This design was run with a modified .lib file in place of the original IHP SG13G2 PDK's. Gate delays, capacitances and power were changed (see the excerpt below), so these are not the results of the original IHP SG13G2. The PDK's .lef, .gds and wire RC files are unchanged.

**config.mk**
```make
export PLATFORM = ihp-sg13g2
export DESIGN_NAME = mash_decimator
export DESIGN_NICKNAME = d
export VERILOG_FILES = /design/src/rtl/mash_pkg.sv /design/src/rtl/mash_cic_comb.sv /design/src/rtl/mash_decimator.sv
export SDC_FILE = /design/constraint.sdc
export NUM_CORES = 1
export LEC_CHECK = 0
export BUFFER_PORTS_ARGS = -buffer_cell sg13g2_buf_2
export CAP_MARGIN = 5
export CORE_MARGIN = 30
export CORE_UTILIZATION = 68
export DETAILED_ROUTE_END_ITERATION = 7
export LIB_FILES = /design/modified/sg13g2_stdcell_typ_1p20V_25C.lib
export PLACE_DENSITY_LB_ADDON = 0.12
export SLEW_MARGIN = 25
export SYNTH_ARGS = -nofsm -noshare
export SYNTH_HDL_FRONTEND = slang
export SYNTH_SLANG_ARGS = --single-unit
```
**constraint.sdc**
```tcl
create_clock -name clk -period 15.34 [get_ports clk]
set_clock_uncertainty 0.05 [all_clocks]
set_input_delay 0.767 -clock clk [delete_from_list [all_inputs] [get_ports clk]]
set_output_delay 0.767 -clock clk [all_outputs]
set_load 0.01 [all_outputs]
```
**src/rtl/mash_pkg.sv**
```systemverilog
// mash_pkg: shared widths and the decoded {int, frac} result type for the MASH decimator
package mash_pkg;
  localparam int DIV_W = 4;
  localparam int FRAC_W = 16;
  localparam int CIC_ORDER = 3;
  typedef struct packed {
    logic [DIV_W-1:0]  i;
    logic [FRAC_W-1:0] f;
  } mash_res_t;
endpackage

```
**src/rtl/mash_cic_comb.sv**
```systemverilog
// mash_cic_comb: one registered CIC differentiator stage, y = x - x captured at the previous enable
module mash_cic_comb #(
  parameter int ACC_W = 34
) (
  input  logic             clk,
  input  logic             rst,
  input  logic             en,
  input  logic [ACC_W-1:0] x,
  output logic [ACC_W-1:0] y
);
  logic [ACC_W-1:0] x_d;
  always_ff @(posedge clk or posedge rst)
    if (rst) begin
      x_d <= '0;
      y <= '0;
    end else if (en) begin
      y <= x - x_d;
      x_d <= x;
    end
endmodule

```
**src/rtl/mash_decimator.sv**
```systemverilog
// mash_decimator: sinc^3 CIC decimator recovering the average divide ratio from a MASH 1-1-1 stream.
// Define SETTLE_MASK_EN to hide the first two (unsettled) results behind out_valid=0.
module mash_decimator
  import mash_pkg::*;
#(
  parameter int LOG2_R = 10
) (
  input  logic              clk,
  input  logic              rst,
  input  logic [DIV_W-1:0]  div_in,
  input  logic              in_valid,
  output logic [DIV_W-1:0]  out_i,
  output logic [FRAC_W-1:0] out_f,
  output logic              out_valid,
  input  logic              out_ready,
  output logic              out_settled,
  output logic              ovf
);
  localparam int ACC_W = DIV_W + CIC_ORDER * LOG2_R;
  logic [ACC_W-1:0] i1, i2, i3, d0;
  logic [ACC_W-1:0] cs [CIC_ORDER+1];
  logic [LOG2_R-1:0] phase;
  logic [CIC_ORDER:0] stb_d;
  logic [1:0] cnt;
  logic strobe, load, vis;
  logic [ACC_W+FRAC_W-1:0] yw;
  mash_res_t res, y_res;
  assign strobe = in_valid && (&phase);
  assign load = stb_d[CIC_ORDER];
  assign cs[0] = d0;
  // Zero-padding below Y makes the 16-bit fraction slice valid even when Y has fewer fraction bits.
  assign yw = {cs[CIC_ORDER], {FRAC_W{1'b0}}};
  assign y_res = yw[ACC_W+FRAC_W-1 -: DIV_W+FRAC_W];
`ifdef SETTLE_MASK_EN
  assign vis = cnt[1];
`else
  assign vis = 1'b1;
`endif
  assign out_i = res.i;
  assign out_f = res.f;
  assign out_settled = &cnt;
  always_ff @(posedge clk or posedge rst)
    if (rst) begin
      i1 <= '0;
      i2 <= '0;
      i3 <= '0;
      d0 <= '0;
      phase <= '0;
      stb_d <= '0;
    end else begin
      stb_d <= {stb_d[CIC_ORDER-1:0], strobe};
      if (in_valid) begin
        i1 <= i1 + {{(ACC_W-DIV_W){1'b0}}, div_in};
        i2 <= i2 + i1;
        i3 <= i3 + i2;
        phase <= phase + 1'b1;
      end
      if (strobe) d0 <= i3 + i2;
    end
  for (genvar k = 0; k < CIC_ORDER; k++) begin : g_comb
    mash_cic_comb #(.ACC_W(ACC_W)) u_comb (
      .clk(clk),
      .rst(rst),
      .en (stb_d[k]),
      .x  (cs[k]),
      .y  (cs[k+1])
    );
  end
  always_ff @(posedge clk or posedge rst)
    if (rst) begin
      res <= '0;
      cnt <= '0;
      out_valid <= 1'b0;
      ovf <= 1'b0;
    end else begin
      if (load) begin
        res <= y_res;
        cnt <= cnt + {1'b0, ~&cnt};
      end
      if (load && vis) begin
        out_valid <= 1'b1;
        if (out_valid && !out_ready) ovf <= 1'b1;
      end else if (out_valid && out_ready) out_valid <= 1'b0;
    end
endmodule

```
**ihp-sg13g2_excerpts/config.mk**
```make
# Excerpt of ihp-sg13g2/config.mk
# The design's config.mk overrides what is set with ?=.
export DONT_USE_CELLS += \
sg13g2_lgcp_1 \
sg13g2_sighold \
sg13g2_slgcp_1 \
sg13g2_dfrbp_2
export IO_PLACER_V ?= Metal2
export IO_PLACER_H ?= Metal3
export CORE_MARGIN ?= 17.5
export PLACE_DENSITY ?= 0.65
export MIN_ROUTING_LAYER    ?= Metal2
export MAX_ROUTING_LAYER    ?= Metal5
```
**ihp-sg13g2_excerpts/tech.lef**
```lef
# Excerpt of ihp-sg13g2/lef/sg13g2_tech.lef
LAYER Metal2
  TYPE ROUTING ;
  DIRECTION VERTICAL ;
  PITCH 0.48 ;
  WIDTH 0.20 ;
END Metal2
LAYER Metal3
  TYPE ROUTING ;
  DIRECTION HORIZONTAL ;
  PITCH 0.42 ;
  WIDTH 0.20 ;
END Metal3
LAYER Metal4
  TYPE ROUTING ;
  DIRECTION VERTICAL ;
  PITCH 0.48 ;
  WIDTH 0.20 ;
END Metal4
LAYER Metal5
  TYPE ROUTING ;
  DIRECTION HORIZONTAL ;
  PITCH 0.42 ;
  WIDTH 0.20 ;
END Metal5
# Excerpt of ihp-sg13g2/lef/sg13g2_stdcell.lef
SITE CoreSite
  CLASS CORE ;
  SIZE 0.48 BY 3.78 ;
END CoreSite
```
**ihp-sg13g2_excerpts/setRC.tcl**
```tcl
# Excerpt of ihp-sg13g2/setRC.tcl
# kohm/um and pF/um, for estimates until the routed wires are extracted.
set_layer_rc -layer Metal2 -resistance 2.53519E-03 -capacitance 1.69121E-04
set_layer_rc -layer Metal3 -resistance 1.54329E-03 -capacitance 1.82832E-04
set_layer_rc -layer Metal4 -resistance 6.31424E-04 -capacitance 1.66454E-04
set_layer_rc -layer Metal5 -resistance 6.84051E-04 -capacitance 8.57431E-05
set_wire_rc -signal -resistance 2.07259E-03 -capacitance 1.73072E-04
set_wire_rc -clock -resistance 2.48603E-03 -capacitance 1.44812E-04
```
**ihp-sg13g2_excerpts/modified/cells.lib**
```liberty
/* modified .lib: these are not the original PDK's values */
/* An excerpt, not the whole library; the values are the modified ones that the flow read. Cells:
   for some kinds of gate, the type with the most instances after synthesis of run 1. It also covers
   part of the worst setup path after layout of run 1. Delay tables are given for some arcs of that
   path, cut to the rows and columns near its slews and loads. Of an arc's conditions, only those
   that set its delay on the path are kept. The other tables are samples, cut to their first index
   points. Other cells, attributes and tables are omitted. */
/* /design/modified/sg13g2_stdcell_typ_1p20V_25C.lib (modified) */
library (sg13g2_stdcell_typ_1p20V_25C) {
  delay_model : table_lookup;
  capacitive_load_unit (1,pf);
  leakage_power_unit : "1pW";
  time_unit : "1ns";
  voltage_unit : "1V";
  nom_voltage : 1.2;
  power_lut_template (POWER_7x7ds1) {
    variable_1 : input_transition_time;
    variable_2 : total_output_net_capacitance;
  }
  lu_table_template (TIMING_DELAY_7x7ds1) {
    variable_1 : input_net_transition;
    variable_2 : total_output_net_capacitance;
  }
  power_lut_template (passive_POWER_7x1ds1) {
    variable_1 : input_transition_time;
  }
  cell (sg13g2_a21oi_1) {
    area : 9.072;
    cell_leakage_power : 305.654;
    pin (Y) {
      direction : "output";
      function : "!((A1*A2)+B1)";
    }
    pin (A1) {
      direction : "input";
      capacitance : 0.00452088;
    }
    pin (A2) {
      direction : "input";
      capacitance : 0.00457424;
    }
    pin (B1) {
      direction : "input";
      capacitance : 0.00431743;
    }
  }
  cell (sg13g2_a22oi_1) {
    area : 10.8486;
    pin (Y) {
      direction : "output";
      function : "!((A1*A2)+(B1*B2))";
      timing () {
        related_pin : "A2";
        timing_sense : negative_unate;
        timing_type : combinational;
        when : "(A1 * B1)";
        cell_fall (TIMING_DELAY_7x7ds1) {
          index_1 ("0.0186, 0.0966");
          index_2 ("0.001, 0.0234");
          values ( \
            "0.0478985, 0.141918", \
            "0.0777854, 0.178877" \
          );
        }
      }
    }
    pin (A1) {
      direction : "input";
      capacitance : 0.00465542;
    }
    pin (A2) {
      direction : "input";
      capacitance : 0.00464353;
    }
    pin (B1) {
      direction : "input";
      capacitance : 0.0045568;
    }
    pin (B2) {
      direction : "input";
      capacitance : 0.00452309;
    }
  }
  cell (sg13g2_and2_1) {
    area : 9.072;
    cell_leakage_power : 279.348;
    pin (X) {
      direction : "output";
      function : "(A*B)";
    }
    pin (A) {
      direction : "input";
      capacitance : 0.00310192;
    }
    pin (B) {
      direction : "input";
      capacitance : 0.00309407;
    }
  }
  cell (sg13g2_and4_1) {
    area : 14.5152;
    pin (X) {
      direction : "output";
      function : "(A*B*C*D)";
      timing () {
        related_pin : "C";
        timing_sense : positive_unate;
        timing_type : combinational;
        cell_rise (TIMING_DELAY_7x7ds1) {
          index_1 ("0.0966, 0.174, 0.3294, 0.6408");
          index_2 ("0.001, 0.0234, 0.039");
          values ( \
            "0.168905, 0.254914, 0.301716", \
            "0.191128, 0.278319, 0.325248", \
            "0.226117, 0.316561, 0.363854", \
            "0.278303, 0.374414, 0.422437" \
          );
        }
      }
    }
    pin (A) {
      direction : "input";
      capacitance : 0.00289112;
    }
    pin (B) {
      direction : "input";
      capacitance : 0.00304486;
    }
    pin (C) {
      direction : "input";
      capacitance : 0.00303925;
    }
    pin (D) {
      direction : "input";
      capacitance : 0.00304896;
    }
  }
  cell (sg13g2_buf_1) {
    area : 7.2576;
    cell_leakage_power : 255.935;
    pin (X) {
      direction : "output";
      function : "A";
    }
    pin (A) {
      direction : "input";
      capacitance : 0.0024671;
    }
  }
  cell (sg13g2_buf_2) {
    area : 9.072;
    pin (X) {
      direction : "output";
      function : "A";
      timing () {
        related_pin : "A";
        timing_sense : positive_unate;
        timing_type : combinational;
        cell_rise (TIMING_DELAY_7x7ds1) {
          index_1 ("0.0186, 0.0966");
          index_2 ("0.001, 0.0468, 0.078");
          values ( \
            "0.0420512, 0.0946515, 0.127475", \
            "0.0701313, 0.123542, 0.15633" \
          );
        }
      }
    }
    pin (A) {
      direction : "input";
      capacitance : 0.00285499;
    }
  }
  cell (sg13g2_dfrbpq_1) {
    area : 48.9888;
    cell_leakage_power : 1409.02;
    pin (Q) {
      direction : "output";
      function : "IQ";
      timing () {
        related_pin : "CLK";
        timing_sense : non_unate;
        timing_type : rising_edge;
        cell_rise (TIMING_DELAY_7x7ds1) {
          index_1 ("0.0186, 0.0966");
          index_2 ("0.001, 0.0234, 0.039");
          values ( \
            "0.132865, 0.188323, 0.225141", \
            "0.164801, 0.220747, 0.257664" \
          );
        }
      }
    }
    pin (CLK) {
      direction : "input";
      capacitance : 0.00351749;
      internal_power () {
        rise_power (passive_POWER_7x1ds1) {
          index_1 ("0.0186, 0.0966, 0.174");
          values ( \
            "0.00994212, 0.00959445, 0.00961821" \
          );
        }
      }
    }
    pin (D) {
      direction : "input";
      capacitance : 0.00180292;
    }
    pin (RESET_B) {
      direction : "input";
      capacitance : 0.00646006;
    }
    ff (IQ,IQN) {
      clear : "RESET_B'";
      clocked_on : "CLK";
      next_state : "D";
    }
  }
  cell (sg13g2_inv_1) {
    area : 5.4432;
    cell_leakage_power : 92.6147;
    pin (Y) {
      direction : "output";
      function : "!(A)";
      timing () {
        related_pin : "A";
        timing_sense : negative_unate;
        timing_type : combinational;
        cell_rise (TIMING_DELAY_7x7ds1) {
          index_1 ("0.0186, 0.0966");
          index_2 ("0.001, 0.0234, 0.039");
          values ( \
            "0.0131614, 0.054334, 0.0820077", \
            "0.0254934, 0.0815226, 0.110299" \
          );
        }
      }
    }
    pin (A) {
      direction : "input";
      capacitance : 0.00387106;
    }
  }
  cell (sg13g2_mux2_1) {
    area : 18.144;
    cell_leakage_power : 450.8;
    pin (X) {
      direction : "output";
      function : "(!S*A0)+(S*A1)";
      timing () {
        related_pin : "A0";
        timing_sense : positive_unate;
        timing_type : combinational;
        cell_rise (TIMING_DELAY_7x7ds1) {
          index_1 ("0.0186, 0.0966");
          index_2 ("0.001, 0.0234");
          values ( \
            "0.0614324, 0.116346", \
            "0.0890472, 0.144219" \
          );
        }
      }
      internal_power () {
        related_pin : "S";
        rise_power (POWER_7x7ds1) {
          index_1 ("0.0186, 0.0966, 0.174");
          index_2 ("0.001, 0.0234, 0.039");
          values ( \
            "0.00553683, 0.005769, 0.00578577", \
            "0.00548111, 0.00570151, 0.00573713", \
            "0.00546208, 0.00563929, 0.00567686" \
          );
        }
      }
    }
    pin (A0) {
      direction : "input";
      capacitance : 0.00325324;
    }
    pin (A1) {
      direction : "input";
      capacitance : 0.00337499;
    }
    pin (S) {
      direction : "input";
      capacitance : 0.00590886;
    }
  }
  cell (sg13g2_nand2_1) {
    area : 7.2576;
    cell_leakage_power : 213.676;
    pin (Y) {
      direction : "output";
      function : "!(A*B)";
    }
    pin (A) {
      direction : "input";
      capacitance : 0.00352083;
    }
    pin (B) {
      direction : "input";
      capacitance : 0.00363331;
    }
  }
  cell (sg13g2_nand3_1) {
    area : 9.072;
    pin (Y) {
      direction : "output";
      function : "!(A*B*C)";
      timing () {
        related_pin : "C";
        timing_sense : negative_unate;
        timing_type : combinational;
        cell_fall (TIMING_DELAY_7x7ds1) {
          index_1 ("0.0186, 0.0966");
          index_2 ("0.001, 0.0234");
          values ( \
            "0.0382912, 0.128984", \
            "0.0555382, 0.149921" \
          );
        }
      }
    }
    pin (A) {
      direction : "input";
      capacitance : 0.00351332;
    }
    pin (B) {
      direction : "input";
      capacitance : 0.00367158;
    }
    pin (C) {
      direction : "input";
      capacitance : 0.00363459;
    }
  }
  cell (sg13g2_nor2_1) {
    area : 7.2576;
    cell_leakage_power : 150.921;
    pin (Y) {
      direction : "output";
      function : "!(A+B)";
    }
    pin (A) {
      direction : "input";
      capacitance : 0.00316231;
    }
    pin (B) {
      direction : "input";
      capacitance : 0.00303582;
    }
  }
  cell (sg13g2_nor2_2) {
    area : 10.8864;
    pin (Y) {
      direction : "output";
      function : "!(A+B)";
      timing () {
        related_pin : "B";
        timing_sense : negative_unate;
        timing_type : combinational;
        cell_rise (TIMING_DELAY_7x7ds1) {
          index_1 ("0.0186, 0.0966, 0.174");
          index_2 ("0.001, 0.0234");
          values ( \
            "0.0177047, 0.0566108", \
            "0.0294034, 0.0759479", \
            "0.0354232, 0.0921194" \
          );
        }
      }
    }
    pin (A) {
      direction : "input";
      capacitance : 0.00603545;
    }
    pin (B) {
      direction : "input";
      capacitance : 0.00582849;
    }
  }
  cell (sg13g2_o21ai_1) {
    area : 9.072;
    cell_leakage_power : 198.825;
    pin (Y) {
      direction : "output";
      function : "!((A1+A2)*B1)";
      timing () {
        related_pin : "B1";
        timing_sense : negative_unate;
        timing_type : combinational;
        when : "(!A1 * A2)";
        cell_fall (TIMING_DELAY_7x7ds1) {
          index_1 ("0.0186, 0.0966");
          index_2 ("0.001, 0.0234");
          values ( \
            "0.0268686, 0.11037", \
            "0.0451605, 0.145116" \
          );
        }
      }
    }
    pin (A1) {
      direction : "input";
      capacitance : 0.00354013;
    }
    pin (A2) {
      direction : "input";
      capacitance : 0.00350763;
    }
    pin (B1) {
      direction : "input";
      capacitance : 0.00337011;
    }
  }
  cell (sg13g2_or2_1) {
    area : 9.072;
    cell_leakage_power : 288.386;
    pin (X) {
      direction : "output";
      function : "(A+B)";
      timing () {
        related_pin : "A";
        timing_sense : positive_unate;
        timing_type : combinational;
        cell_rise (TIMING_DELAY_7x7ds1) {
          index_1 ("0.0186, 0.0966, 0.174");
          index_2 ("0.001, 0.0234");
          values ( \
            "0.0597487, 0.129681", \
            "0.0991422, 0.16963", \
            "0.124547, 0.195956" \
          );
        }
      }
    }
    pin (A) {
      direction : "input";
      capacitance : 0.0029625;
    }
    pin (B) {
      direction : "input";
      capacitance : 0.00275654;
    }
  }
  cell (sg13g2_xnor2_1) {
    area : 14.5152;
    cell_leakage_power : 272.674;
    pin (Y) {
      direction : "output";
      function : "!(A^B)";
      timing () {
        related_pin : "B";
        timing_sense : positive_unate;
        timing_type : combinational;
        when : "A";
        cell_fall (TIMING_DELAY_7x7ds1) {
          index_1 ("0.0186, 0.0966");
          index_2 ("0.001, 0.0234");
          values ( \
            "0.0446027, 0.101178", \
            "0.064454, 0.122525" \
          );
        }
      }
      internal_power () {
        related_pin : "B";
        rise_power (POWER_7x7ds1) {
          index_1 ("0.0186, 0.0966");
          index_2 ("0.001, 0.0234");
          values ( \
            "0.00437506, 0.00435688", \
            "0.00418961, 0.00427632" \
          );
        }
      }
    }
    pin (A) {
      direction : "input";
      capacitance : 0.00601532;
    }
    pin (B) {
      direction : "input";
      capacitance : 0.00544449;
    }
  }
}
```
(results with the modified .lib)
# --- Cells and area after synthesis of run 1, for the excerpt's cell types ---
synth_cell_usage:
  columns: ["cell", "count", "total_area_um2"]
  rows:
  - ["dfrbpq_1", 364, 17831.9]
  - ["xnor2_1", 258, 3744.9]
  - ["nand2_1", 227, 1647.5]
  - ["buf_1", 221, 1603.9]
  - ["o21ai_1", 201, 1823.5]
  - ["nor2_1", 193, 1400.7]
  - ["a21oi_1", 159, 1442.4]
  - ["mux2_1", 126, 2286.1]
  - ["inv_1", 110, 598.8]
  - ["nand3_1", 38, 344.7]
  - ["and2_1", 30, 272.2]
  - ["a22oi_1", 26, 282.1]
  - ["or2_1", 19, 172.4]
  - ["and4_1", 7, 101.6]
  - ["buf_2", 4, 36.3]
  - ["nor2_2", 3, 32.7]
  - ["other types (21)", 482, 5606.5]
  - ["total", 2468, 39228.2]

# --- Worst setup path after layout of run 1, arc by arc ---
# Extracted parasitics: loads include the wires, and delays are computed at the effective capacitance, not at the whole load.
layout_launch:
  kind: "input to register"
  port_arrival_ns: 0.7670
layout_arcs:
  columns: ["cell", "pins", "edges", "wire_delay_in_ns", "input_transition_ns", "fanout", "load_pF", "cell_delay_ns", "out_arrival_ns"]
  rows:
  - ["buf_2", "A to X", "rise to rise", 0.0001, 0.0001, 3, 0.0150, 0.0513, 0.8184]
  - ["a22oi_1", "A2 to Y", "rise to fall", 0.0001, 0.0301, 2, 0.0085, 0.0840, 0.9025]
  - ["o21ai_1", "A2 to Y", "fall to rise", 0.0001, 0.0877, 1, 0.0047, 0.0984, 1.0010]
  - ["o21ai_1", "B1 to Y", "rise to fall", 0.0000, 0.0791, 2, 0.0124, 0.0899, 1.0909]
  - ["o21ai_1", "A1 to Y", "fall to rise", 0.0001, 0.0843, 4, 0.0239, 0.2233, 1.3143]
  - ["and4_1", "C to X", "rise to rise", 0.0006, 0.2292, 3, 0.0150, 0.2586, 1.5736]
  - ["and3_1", "C to X", "rise to rise", 0.0002, 0.0882, 3, 0.0158, 0.1843, 1.7581]
  - ["nand3_1", "C to Y", "rise to fall", 0.0001, 0.0834, 2, 0.0148, 0.1105, 1.8687]
  - ["nor2_2", "B to Y", "fall to rise", 0.0002, 0.1010, 4, 0.0195, 0.0686, 1.9375]
  - ["and4_2", "D to X", "rise to rise", 0.0001, 0.0604, 3, 0.0167, 0.2237, 2.1614]
  - ["nand3_1", "C to Y", "rise to fall", 0.0002, 0.0695, 2, 0.0126, 0.0975, 2.2591]
  - ["nor2_2", "B to Y", "fall to rise", 0.0001, 0.0935, 4, 0.0221, 0.0723, 2.3315]
  - ["and4_1", "D to X", "rise to rise", 0.0003, 0.0654, 4, 0.0245, 0.2499, 2.5817]
  - ["and4_1", "C to X", "rise to rise", 0.0004, 0.1215, 5, 0.0260, 0.2700, 2.8520]
  - ["and4_1", "D to X", "rise to rise", 0.0004, 0.1275, 3, 0.0151, 0.2354, 3.0878]
  - ["nand3_1", "C to Y", "rise to fall", 0.0001, 0.0875, 1, 0.0061, 0.0749, 3.1628]
  - ["xnor2_1", "B to Y", "fall to fall", 0.0000, 0.0580, 1, 0.0021, 0.0574, 3.2202]
layout_capture:
  arrival_time_ns: 3.2202
  t_required_ns: 15.4269
  slack_ns: 12.2067

(results with the modified .lib)
==> run summary, run 1 <==
CP max stage cell -> and4_1
Area grow syn2layout -> 4.13%
Die height -> 300 um
Syn_area_per_cell -> 15.9 um^2
Status -> finished clean
Fmax -> 319 MHz
Clock Pin Slew Worst Setup and Hold Paths -> 0.02 ns
# fillers -> 2519
Rows -> 63
Num ports -> 31
Power Density -> 65.5 mW/mm^2
FF-to-FF path depth -> 16
Layout Nets -> 2454
Final setup fails -> 0
Worst hold path startpoint -> phase[2]
VDD IR max -> 1770 uV
WP buf/inv -> 1
Slew at the pin closest to its max-slew limit -> 0.370 ns
CTS Buf Count -> 55
Initial DRT Pass Iterations -> 5
Synth Flop Type -> dfrbpq_1
P_leak -> 2.58 uW
Initial antenna violation count -> 0
Post-Route WL -> 51200 um
Cts hold-fix bufs -> 0
Cell chain of the critical path -> buf_2 -> a22oi_1 -> o21ai_1 -> o21ai_1 -> o21ai_1 -> and4_1 -> and3_1 -> nand3_1 -> nor2_2 -> and4_2 -> nand3_1 -> nor2_2 -> and4_1 -> and4_1 -> and4_1 -> nand3_1 -> xnor2_1
Cell variety after synth -> 37
Cell Count Post-Placement -> 2389
FF+latch count, synth -> 364
Sequential share of the synthesized area -> 45.5%
R2R setup slack -> 12.55 ns
Gr usage total -> 7.30%
N_diodes -> 0
Die area -> 0.0901 mm^2
CP Launch Point -> div_in[0]
First-pass GRT wire length -> 86000 um
Pin count of the biggest net entering global routing -> 9
Worst-Skew Late Latency -> 0.24 ns
Share of layout cells above drive strength 1 -> 4.25%
Port bufs -> 30
Tap cell count -> 0
Max-Cap Viols -> 0
Cell family with most CP delay -> simple AND/OR/NAND/NOR gates
Min Hold Slack -> 0.171 ns
Path type of the worst min-delay path -> flop to flop
Cell Area, Synth -> 0.0392 mm^2
Yosys warns -> 1
Fin cells -> 2447
Critical path fanouts, max -> 5
Die width -> 300 um
Post-synth top cells -> dfrbpq_1, xnor2_1, nand2_1
Setup crit end kind -> flop
Endpoints failing hold -> 0
Top post-synthesis cells by area -> dfrbpq_1, xnor2_1, mux2_1
WP data required -> 15.43 ns
Worst path most repeated cell -> and4_1
Routability congestion estimate -> 0.461
Vias -> 15241
Clk buf depth -> 3
Initial Util -> 68.8%
Unrepaired setup endpoints after global routing -> no
Postcts setup bufs -> 0
CTS Root Cell -> buf_8
Average wire per standard cell -> 20.9 um
Post-layout min period -> 3.13 ns
Crit start category -> input port
Synth Net Count -> 2476
Hold Crit Endpoint -> phase[2]
Worst R2R Start -> i1[0]
CP peak stage delay -> 0.27 ns
GRT overflow -> 0
Post-CTS resize count -> 0
Vias per std cell -> 6.23
Final ANT Viol Nets -> 0
Max-fanout violation count -> 0
Post-DP HPWL -> 39100 um
Vias in the first global route -> 15098
Tcrit/Tclk final -> 20.4%
Hold Path Stages -> 1
Critical R2R Capture -> i1[33]
Slew HR -> 85.3%
Top-count cell post-synth -> dfrbpq_1
CTS tree -> built
Core Footprint -> 0.0570 mm^2
Initial DRC count -> 715
Final Slew Violations -> 0
Post-Syn Instances -> 2468
H-tree levels -> 3
Synth area leader -> dfrbpq_1
Post-route setup TNS -> 0 ns
Critical path arrival -> 3.22 ns
Critical setup path kind -> input port to flop
Synth top area share -> 45.5%
Residual DRC count -> 0
Clock sinks -> 364
[per-stage QoR]
step	instance area, um^2	worst slack, ns	util, %	power (uW)
final	40800	12.21	71.6	2670
after global routing	40800	12.06	71.6	2800
after global placement	38400	11.99	67.4	1950
after CTS	40800	12.23	71.6	2680
after floorplan	39200	9.48	-	1920
after detailed placement	38400	11.97	67.4	1980
[flip-flops by register name, summed over array words and instances, names as in the netlist]
register	cells
g_comb.u_comb.x_d	102
g_comb.u_comb.y	88
d0	34
i1	34
i2	34
i3	34
out_f	16
phase	10
out_i	4
stb_d	4
cnt	2
out_valid	1
ovf	1
[layout make-up]
| class | count | area, um^2 | share of cell area, % |
|---|---|---|---|
| timing repair buffer | 171 | 1300 | 3.17 |
| clock inverter | 1 | 10.9 | 0.0267 |
| sequential | 364 | 17800 | 43.7 |
| multi-input combinational | 1743 | 18700 | 45.8 |
| clock buffer | 57 | 2390 | 5.85 |
| inverter | 111 | 610 | 1.49 |
[cells by family (layout without fill, tap and decap cells)]
kind of cell	after synthesis	count (layout)	share of synthesized area, %
DFF	364	364	45.5
xor gates and xnor gates	351	351	13.0
muxes	126	126	5.83
and+or+nand+nor	820	820	17.7
buffers and inverters	361	340	6.85
AOI/OAI and AO/OA	446	446	11.1
[power by group]
part	internal (uW)	switching, uW
clock	404	297
combinational	182	384
sequential	1300	104
[worst max-delay path by stage]
stage | end | slack (ns) | cells after the start
final | i1[33] | 12.21 | 17
after global routing | i1[33] | 12.06 | 17
after CTS | i1[33] | 12.23 | 17
after detailed placement | i1[33] | 11.97 | 17
after global placement | i1[33] | 11.99 | 17
after floorplan | cnt[0] | 9.48 | 1
[cell usage in the layout (no fill, tap or decap), types with 48 or more instances in the layout]
master / netlist / routed
mux2_1: 126 / 126
nor2b_1: 84 / 84
buf_16: 0 / 48
nand2b_1: 105 / 105
nand2_1: 227 / 227
xnor2_1: 258 / 258
a21oi_1: 159 / 159
inv_1: 110 / 110
o21ai_1: 201 / 201
xor2_1: 93 / 93
dfrbpq_1: 364 / 364
buf_1: 221 / 141
nor2_1: 193 / 193
[metal layers]
layer | GRT usage (%) | vias up | routed length (um)
Metal1 | - | 8306 | -
Metal3 | 11.2 | 266 | 21100
Metal5 | 0 | - | 0
Metal2 | 18.6 | 6669 | 28900
Metal4 | 0.156 | 0 | 1220
(Power assumes the default switching activity.)
==> run 2, diff against run 1 <==
Settings changed: CORE_UTILIZATION 68 to 63.
Clock period 15.34 ns to 3.11 ns, I/O delays scaled along.
(results with the modified .lib)
==> run 2 against run 1 <==
Against the previous run: global-route usage shrank 0.31 points; power increased to 4.9 times the previous value; non-clock buffer count grew 7; die area is 6.3% higher.
==> run summary, run 2 (synthesis results as in run 1) <==
Status -> finished clean
Max-Cap Viols -> 0 (unchanged)
Fmax -> 356 MHz
Worst-Skew Late Latency -> 0.24 ns (about the same)
Final std cell area, no fill -> 0.0409 mm^2 (+0.16%)
WP data required -> 3.20 ns (-12.23 ns)
Clock Pin Slew Worst Setup and Hold Paths -> 0.02 ns (about the same)
Pin count of the biggest net entering global routing -> 9 (unchanged)
GRT overflow -> 0 (unchanged)
CTS Root Cell -> buf_8
Share of layout cells above drive strength 1 -> 4.36% (+0.11 points)
FF-to-FF path depth -> 16 (unchanged)
Post-layout min period -> 2.81 ns
Endpoints failing hold -> 0 (unchanged)
Final Slew Violations -> 0 (unchanged)
Die width -> 310 um (+3.1%)
Vias per std cell -> 6.17 (-0.97%)
VDD IR max -> 5640 uV (+220%)
CTS Buf Count -> 55 (unchanged)
Worst R2R Start -> i1[0]
Power Density -> 322 mW/mm^2 (+390%)
Die area -> 0.0958 mm^2 (+6.3%)
Post-Route WL -> 51400 um (+0.29%)
Rows -> 65 (+3.2%)
Fin cells -> 2454 (+0.29%)
Worst Setup EP -> i1[33]
Final setup fails -> 0 (unchanged)
Cell Count Post-Placement -> 2395 (+0.25%)
# fillers -> 2891 (+15%)
CTS tree -> built
Clk buf depth -> 3 (unchanged)
Final ANT Viol Nets -> 0 (unchanged)
Area of the multi-input gates -> 0.0187 mm^2 (unchanged)
Vias in the first global route -> 15054 (-0.29%)
Die height -> 310 um (+3.1%)
Post-layout util -> 66.8% (-4.8 points)
Tcrit/Tclk final -> 90.3%
Initial antenna violation count -> 0 (unchanged)
Routability congestion estimate -> 0.485 (+5.4%)
Slew at the pin closest to its max-slew limit -> 0.375 ns (+0.00524 ns)
Critical path arrival -> 2.90 ns (-0.32 ns)
Unrepaired setup endpoints after global routing -> no
Reg area -> 0.0178 mm^2 (unchanged)
R2R setup slack -> 0.30 ns (-12.25 ns)
Post-route setup TNS -> 0 ns (unchanged)
Wire length on Metal2 -> 28800 um (-0.14%)
Clock sinks -> 364 (unchanged)
Post-CTS resize count -> 0 (unchanged)
Crit start category -> flop
Slew HR -> 85.0% (-0.21 points)
Critical path fanouts, max -> 6 (+1)
Average wire per standard cell -> 20.9 um (about the same)
Initial DRT Pass Iterations -> 4 (-1)
Largest register by flop count -> g_comb.u_comb.x_d
Setup crit end kind -> flop
N_diodes -> 0 (unchanged)
Port bufs -> 30 (unchanged)
Residual DRC count -> 0 (unchanged)
Critical R2R Capture -> i1[33]
First-pass GRT wire length -> 86300 um (+0.44%)
H-tree levels -> 3 (unchanged)
Most frequent cells in the layout -> dfrbpq_1, xnor2_1, nand2_1
Top Registers -> g_comb.u_comb.x_d x102, g_comb.u_comb.y x88
Area grow syn2layout -> 4.30%
Vias -> 15137 (-0.68%)
Critical setup path kind -> flop to flop
Gr usage total -> 6.99% (-0.31 points)
Max-fanout violation count -> 0 (unchanged)
WL Metal4 -> 932 um (-23%)
Post-DP HPWL -> 39200 um (+0.32%)
Path type of the worst min-delay path -> input port to flop
Tap cell count -> 0 (unchanged)
Placed Area -> 0.0385 mm^2 (+0.13%)
CP Launch Point -> i1[0]
Layout Nets -> 2461 (+0.29%)
P_leak -> 3.04 uW (+18%)
Initial Util -> 64.1% (-4.7 points)
Metal3 Routed Length -> 21600 um (+2.2%)
Initial DRC count -> 657 (-8.1%)
Max FFs per register -> 102 (unchanged)
Worst hold path startpoint -> div_in[3]
Commonest non-fill, non-tap cell in the layout -> dfrbpq_1
Top layer in use -> Metal4
Num ports -> 31 (unchanged)
Core Footprint -> 0.0612 mm^2 (+7.3%)
[run 2: how the worst min path moves through the flow]
stage                     end  slack (ns)  cells after the start
floorplan            stb_d[1]        0.11                      0
global placement     phase[5]        0.17                      1
detailed placement   phase[9]        0.17                      1
CTS                     i1[3]        0.02                      4
global route        out_valid        0.02                      3
finish                  i1[3]        0.06                      4
[run 2: layer usage]
metal / global-route usage [%] / vias up
Metal1: - / 8319
Metal4: 0.0135 / 0
Metal2: 17.8 / 6597
Metal3: 10.8 / 221
Metal5: 0 / -
[run 2: critical path: stages, from the launching register on]
cell and delay, ns:
dfrbpq_1 0.21, a22oi_1 0.12, o21ai_1 0.11, o21ai_1 0.10, o21ai_1 0.22, and4_1 0.26
and3_1 0.19, nand3_1 0.10, nor2_2 0.07, and4_2 0.22, nand3_1 0.09, nor2_2 0.07
and4_1 0.24, and4_1 0.28, and4_1 0.24, nand3_1 0.08, xnor2_1 0.06
[run 2: cell type report]
class	instances	area share, %
sequential	364	43.6
clock inverter	1	0.0266
multi-input combinational	1743	45.7
inverter	111	1.49
timing repair buffer	178	3.32
clock buffer	57	5.84
[run 2: what timing repair did]
action | in CTS | in global routing
hold buffers | 1 | 0
hold endpoints to repair | 1 | 0
setup buffers | 0 | 0
[run 2: report_power, final]
part / internal (uW) / switching [uW]
combinational: 899 / 1890
clock: 1990 / 1470
sequential: 6420 / 512
total: 9310 / 3870
[run 2: stage by stage]
stage / hold WS (ns) / setup WS [ns] / power, uW
2_1_floorplan: 0.113 / 0.275 / 9440
3_3_place_gp: 0.165 / 0.369 / 9600
3_5_place_dp: 0.168 / 0.292 / 9740
4_1_cts: 0.0245 / 0.286 / 13200
5_1_grt: 0.0242 / 0.0813 / 13800
6_report: 0.0563 / 0.302 / 13200
